===== src/rtl/pulse_gen_multi.sv =====
// rtl/pulse_gen_multi.sv - multi-channel programmable delayed pulse generator
module pulse_gen_multi #(
  parameter int NCH     = 4,
  parameter int CW      = 32,
  parameter int DEF_PER = 400000,
  parameter int DEF_DLY = 200000,
  parameter int DEF_WID = 200001
) (
  input  logic              clk,
  input  logic              resetn,
  input  logic              en,
  input  logic [NCH-1:0]    trig,
  input  logic              cfg_we,
  input  logic [3:0]        cfg_ch,
  input  logic [1:0]        cfg_sel,
  input  logic [CW-1:0]     cfg_data,
  output logic [NCH-1:0]    pulse_out,
  output logic [NCH-1:0]    busy,
  output logic [NCH-1:0]    done
);

  typedef enum logic [1:0] {
    ST_IDLE = 2'd0,
    ST_RUN  = 2'd1,
    ST_HOLD = 2'd2
  } state_t;

  for (genvar i = 0; i < NCH; i++) begin : g_ch
    state_t        state_q, state_d;
    logic [CW-1:0] cnt_q, cnt_d;
    logic [CW-1:0] per_sh_q, per_sh_d;
    logic [CW-1:0] dly_sh_q, dly_sh_d;
    logic [CW-1:0] wid_sh_q, wid_sh_d;
    logic [1:0]    mode_sh_q, mode_sh_d;
    logic [CW-1:0] per_act_q, per_act_d;
    logic [CW-1:0] dly_act_q, dly_act_d;
    logic [CW-1:0] wid_act_q, wid_act_d;
    logic [1:0]    mode_act_q, mode_act_d;
    logic          pulse_q, pulse_d;
    logic          done_q, done_d;
    logic          wr_hit;
    logic          load_act;
    logic          in_win;

    // Shadow register writes; accepted in any state, only for this channel's index
    always_comb begin
      wr_hit    = cfg_we && (cfg_ch == 4'(i));
      per_sh_d  = per_sh_q;
      dly_sh_d  = dly_sh_q;
      wid_sh_d  = wid_sh_q;
      mode_sh_d = mode_sh_q;
      if (wr_hit) begin
        case (cfg_sel)
          2'd0:    per_sh_d  = cfg_data;
          2'd1:    dly_sh_d  = cfg_data;
          2'd2:    wid_sh_d  = cfg_data;
          default: mode_sh_d = cfg_data[1:0];
        endcase
      end
    end

    // Channel FSM, period counter, active-register reload and registered pulse level
    always_comb begin
      state_d    = state_q;
      cnt_d      = cnt_q;
      per_act_d  = per_act_q;
      dly_act_d  = dly_act_q;
      wid_act_d  = wid_act_q;
      mode_act_d = mode_act_q;
      done_d     = 1'b0;
      load_act   = 1'b0;
      // Subtraction only happens once count >= DLY, so no wrap-around is possible
      in_win     = (cnt_q >= dly_act_q) && ((cnt_q - dly_act_q) < wid_act_q);
      pulse_d    = mode_act_q[1];
      if (!en) begin
        state_d = ST_IDLE;
        cnt_d   = '0;
      end else begin
        case (state_q)
          ST_IDLE, ST_HOLD: begin
            if (trig[i]) begin
              state_d  = ST_RUN;
              cnt_d    = '0;
              load_act = 1'b1;
            end
          end
          ST_RUN: begin
            pulse_d = in_win ^ mode_act_q[1];
            if (cnt_q == per_act_q) begin
              cnt_d    = '0;
              load_act = 1'b1;
              if (mode_act_q[0]) begin
                state_d = ST_HOLD;
                done_d  = 1'b1;
              end
            end else begin
              cnt_d = cnt_q + {{(CW-1){1'b0}}, 1'b1};
            end
          end
          default: begin
            state_d = ST_IDLE;
            cnt_d   = '0;
          end
        endcase
      end
      // Shadow values read here are pre-write, so a same-cycle write waits a period
      if (load_act) begin
        per_act_d  = per_sh_q;
        dly_act_d  = dly_sh_q;
        wid_act_d  = wid_sh_q;
        mode_act_d = mode_sh_q;
      end
    end

    // State and configuration registers with asynchronous reset to defaults
    always_ff @(posedge clk or negedge resetn) begin
      if (!resetn) begin
        state_q    <= ST_IDLE;
        cnt_q      <= '0;
        per_sh_q   <= CW'(DEF_PER);
        dly_sh_q   <= CW'(DEF_DLY);
        wid_sh_q   <= CW'(DEF_WID);
        mode_sh_q  <= 2'b00;
        per_act_q  <= CW'(DEF_PER);
        dly_act_q  <= CW'(DEF_DLY);
        wid_act_q  <= CW'(DEF_WID);
        mode_act_q <= 2'b00;
        pulse_q    <= 1'b0;
        done_q     <= 1'b0;
      end else begin
        state_q    <= state_d;
        cnt_q      <= cnt_d;
        per_sh_q   <= per_sh_d;
        dly_sh_q   <= dly_sh_d;
        wid_sh_q   <= wid_sh_d;
        mode_sh_q  <= mode_sh_d;
        per_act_q  <= per_act_d;
        dly_act_q  <= dly_act_d;
        wid_act_q  <= wid_act_d;
        mode_act_q <= mode_act_d;
        pulse_q    <= pulse_d;
        done_q     <= done_d;
      end
    end

    assign pulse_out[i] = pulse_q;
    assign busy[i]      = (state_q == ST_RUN);
    assign done[i]      = done_q;
  end

endmodule

===== config.mk =====
export PLATFORM = ihp-sg13g2
export DESIGN_NAME = pulse_gen_multi
export DESIGN_NICKNAME = d
export VERILOG_FILES = /design/src/rtl/pulse_gen_multi.sv
export SDC_FILE = /design/constraint.sdc
export NUM_CORES = 2
export LEC_CHECK = 0
export BUFFER_PORTS_ARGS = -buffer_cell sg13g2_buf_2
export CAP_MARGIN = 30
export CORE_UTILIZATION = 63
export DETAILED_ROUTE_END_ITERATION = 10
export MAX_ROUTING_LAYER = Metal4
export PLACE_DENSITY = 0.83
export SLEW_MARGIN = 10
export SYNTH_ARGS = -nofsm -noshare
export SYNTH_HDL_FRONTEND = slang
export SYNTH_SLANG_ARGS = --single-unit
export TNS_END_PERCENT = 5

===== constraint.sdc =====
create_clock -name clk -period 3.8 [get_ports clk]
set_clock_uncertainty 0.05 [all_clocks]
set_input_delay 0.19 -clock clk [delete_from_list [all_inputs] [get_ports clk]]
set_output_delay 0.19 -clock clk [all_outputs]
set_load 0.02 [all_outputs]

==> impl_metrics.yaml <==
setup_path:
  r2r_end: "g_ch[1].pulse_q$_DFF_PN0_"
  r2r_cells: 26
  critPathCaptureType: "flop"
  critPathKind: "flop to flop"
  cp.required_ns: 4.02
  regToRegStartpoint: "g_ch[1].dly_act_q[0]$_DFFE_PN0P_"
  start_kind: "flop"
  crit_path_max_fanout: 5
  rrSetupSlack_ns: 0.10
  cp.arrival_ns: 3.92
floorplanning:
  n_tap_cell: 0
  die_h_um: 414.5
  initial_utilization_pct: 63.29
  die_x_um: 414.5
  coreArea_um2: 143300
  rows: 100
  ios: 58
  fp.dieArea_um2: 171800
cts:
  clkSinkCount: 928
  clk_latency_ns: 0.41
  ctsHtreeMaxLevel: 5
  cts-root-buf: "buf_16"
  clockBufferDepth: 4
  clkTransAtPathRegs_ns: 0.02
  cts_tree: "done"
  cts_buffers: 165
pwr:
  switching_share_pct: 19.24
  internal_power_mw: 23.28
  pwr-share-comb_pct: 11.0
  p_sw_mw: 5.547
  power_frac_clock_pct: 34.6
  power_density_nw_per_um2: 291.6
  vdd_drop_max_mv: 4.288
  power.leakage_nw: 3582
  seqPwrFrac_pct: 54.4
placed_design:
  port-buffer-count: 57
  dp_slack_ns: -0.00002109
  place_hpwl_mm: 126.6
  placed_cells: 5086
  gp_congestion: 0.6099
sta:
  fin_crit_sh_pct: 97.24
  rsz0062_at_grt: "true"
  finalHoldViolCount: 0
  slew_violations: 0
  setup_viol: 0
  max_freq_ghz: 0.2706
  drv_fanout: 1
  tns_ns: 0
  setup_slack_ns: 0.1049
  tightest_slew_ns: 0.6942
  holdWs_ns: 0.09486
  slew_headroom_pct: 72.32
  period_minus_slack_ns: 3.695
final_layout:
  layout_commonest_cell: "dfrbpq_1"
  layout.cells.non_filler: 5354
  drive_gt1_share_pct: 5.959
  syn_to_final_growth_pct: 9.000
  layout_common_cells: "924 x dfrbpq_1, 674 x mux2_1, 529 x o21ai_1, 509 x buf_1, 424 x nand2_1"
  nFillCells: 5867
  nNetsFinal: 5389
  final_core_util_pct: 68.99
run:
  cap_violations: 0
drt:
  vias_per_cell: 7.188
  ant_nets: 0
  drc: 0
  vias: 38480
  routed_wirelength_mm: 180.1
  dr.pass1.iters: 5
  first_iter_violations: 2934
  routedWlPerCell_um: 33.64
synthesis:
  seq_area_frac_synth_pct: 50.11
  ys.flop_type: "dfrbpq_1"
  ys_ff_latch: 928
  syn_inst: 5188
  synthesis.nets: 5234
  ys_warn_count: 1
  avgSynthCellArea_um2: 17.49
  yosysUniqueCellTypes: 36
  syn_area_um2: 90720
status:
  outcome: "complete, but fails checks"
  violations: "max-fanout violations"
global_routing:
  grt_max_degree: 17
  antenna_found_initial: 0
  grt_pass1_vias: 37270
  grt_pass1_wl_mm: 272.3
  overflow: 0
  grt_usage_pct: 18.15
min_path:
  holdPathEnd: "g_ch[3].per_sh_q[17]$_DFFE_PN1P_"
  hold_path_depth: 4
  hold_start: "cfg_ch[0]"
  min_path_type: "input port to flop"
[synthesized netlist by cell type, types with 29 or more instances]
| cell type | count | area, um^2 |
|---|---|---|
| nor2b_1 | 102 | 925.3 |
| nor3_1 | 85 | 771.1 |
| xor2_1 | 161 | 2337 |
| nor4_1 | 57 | 620.5 |
| a21oi_1 | 213 | 1932 |
| and2_1 | 81 | 734.8 |
| xnor2_1 | 143 | 2076 |
| mux2_1 | 674 | 12230 |
| a22oi_1 | 57 | 618.4 |
| nand3_1 | 131 | 1188 |
| a221oi_1 | 64 | 929.0 |
| a21o_1 | 67 | 851.0 |
| o21ai_1 | 529 | 4799 |
| buf_4 | 29 | 420.9 |
| and3_1 | 32 | 406.4 |
| buf_2 | 81 | 734.8 |
| nand4_1 | 53 | 577.0 |
| buf_1 | 530 | 3847 |
| nor2_1 | 282 | 2047 |
| nand3b_1 | 38 | 482.6 |
| dfrbpq_1 | 928 | 45460 |
| or2_1 | 41 | 372.0 |
| nand2b_1 | 141 | 1279 |
| inv_1 | 173 | 941.7 |
| nand2_1 | 427 | 3099 |
[worst max-delay path, cell delays in order (launching register included)]
cell      delay (ns)
dfrbpq_2        0.19
nor2b_2         0.15
a221oi_1        0.11
buf_2           0.13
nor4_1          0.15
a221oi_1        0.09
and3_1          0.14
nor4_2          0.17
a22oi_1         0.15
buf_2           0.12
or3_1           0.18
a22oi_1         0.13
nand3b_1        0.11
a221oi_1        0.08
buf_2           0.12
nor4_2          0.16
nor3_2          0.08
a22oi_1         0.15
nand3_1         0.10
a21o_1          0.17
a21oi_2         0.09
xnor2_1         0.18
nor2_1          0.12
nor3_1          0.06
or3_1           0.14
a221oi_1        0.11
xor2_1          0.15
[kinds of logic after synthesis]
| kind of cell | Yosys count | synth area share [%] |
|---|---|---|
| and+or+nand+nor | 1530 | 14.72 |
| muxes | 674 | 13.48 |
| AOI/OAI and AO/OA | 933 | 10.11 |
| buffers and inverters | 819 | 6.708 |
| DFF | 928 | 50.11 |
| xor gates and xnor gates | 304 | 4.864 |
[cell type report]
| cell class | instances | area, um^2 | area share, % |
|---|---|---|---|
| antenna | 1 | 5.443 | 0.005504 |
| timing repair buffer | 634 | 5118 | 5.176 |
| sequential | 928 | 45470 | 45.98 |
| clock buffer | 177 | 8029 | 8.119 |
| inverter | 173 | 941.7 | 0.9523 |
| multi-input combinational | 3441 | 39320 | 39.77 |
[registers in the layout, summed over array words and instances (netlist names)]
register and flops:
g_ch.cnt_q 128, g_ch.dly_act_q 128, g_ch.dly_sh_q 128, g_ch.per_act_q 128, g_ch.per_sh_q 128, g_ch.wid_act_q 128, g_ch.wid_sh_q 128, g_ch.mode_act_q 8
g_ch.mode_sh_q 8, g_ch.state_q 8, g_ch.done_q 4, g_ch.pulse_q 4
[how the worst max path moves through the flow]
stage / from / endpoint / cells past startpoint
2_1_floorplan: g_ch[2].cnt_q[1]$_DFFE_PN0P_ / g_ch[2].cnt_q[31]$_DFFE_PN0P_ / 36
3_5_place_dp: g_ch[0].dly_act_q[1]$_DFFE_PN0P_ / g_ch[0].pulse_q$_DFF_PN0_ / 24
6_report: g_ch[1].dly_act_q[0]$_DFFE_PN0P_ / g_ch[1].pulse_q$_DFF_PN0_ / 26
5_1_grt: g_ch[0].cnt_q[3]$_DFFE_PN0P_ / g_ch[0].pulse_q$_DFF_PN0_ / 27
4_1_cts: g_ch[0].dly_act_q[0]$_DFFE_PN0P_ / g_ch[0].pulse_q$_DFF_PN0_ / 23
3_3_place_gp: g_ch[0].dly_act_q[1]$_DFFE_PN0P_ / g_ch[0].pulse_q$_DFF_PN0_ / 24
[layer usage]
layer   vias up  wire (um)  global-route usage, %
Metal1    18570          -                      -
Metal3     1678      75860                  19.88
Metal5        -          0                      -
Metal4        0      11900                 0.9117
Metal2    18240      92380                  33.23
[power by group through the flow]
stage | clock network, mW | logic, mW | registers (mW)
2_1_floorplan | 0 | 2.54 | 15.4
3_3_place_gp | 0 | 2.85 | 15.7
3_5_place_dp | 0 | 2.96 | 15.8
4_1_cts | 9.92 | 3.05 | 15.7
5_1_grt | 10.3 | 3.45 | 15.8
6_report | 9.96 | 3.17 | 15.7
[per-stage QoR]
| stage | power, mW | area (um^2) |
|---|---|---|
| 2_1_floorplan | 17.92 | 90720 |
| 3_3_place_gp | 18.56 | 89660 |
| 3_5_place_dp | 18.71 | 89660 |
| 4_1_cts | 28.66 | 98260 |
| 5_1_grt | 29.54 | 98880 |
| 6_report | 28.83 | 98890 |
[timing repair]
action | 4_1_cts | 5_1_grt
hold buffers | 31 | 4
pin swaps | 2 | 74
hold endpoints to repair | 99 | 13
gates resized for setup | 0 | 44
setup endpoints to repair | 1 | 4
setup buffers | 8 | 47
Note: power is estimated with default switching activity, not from simulation.
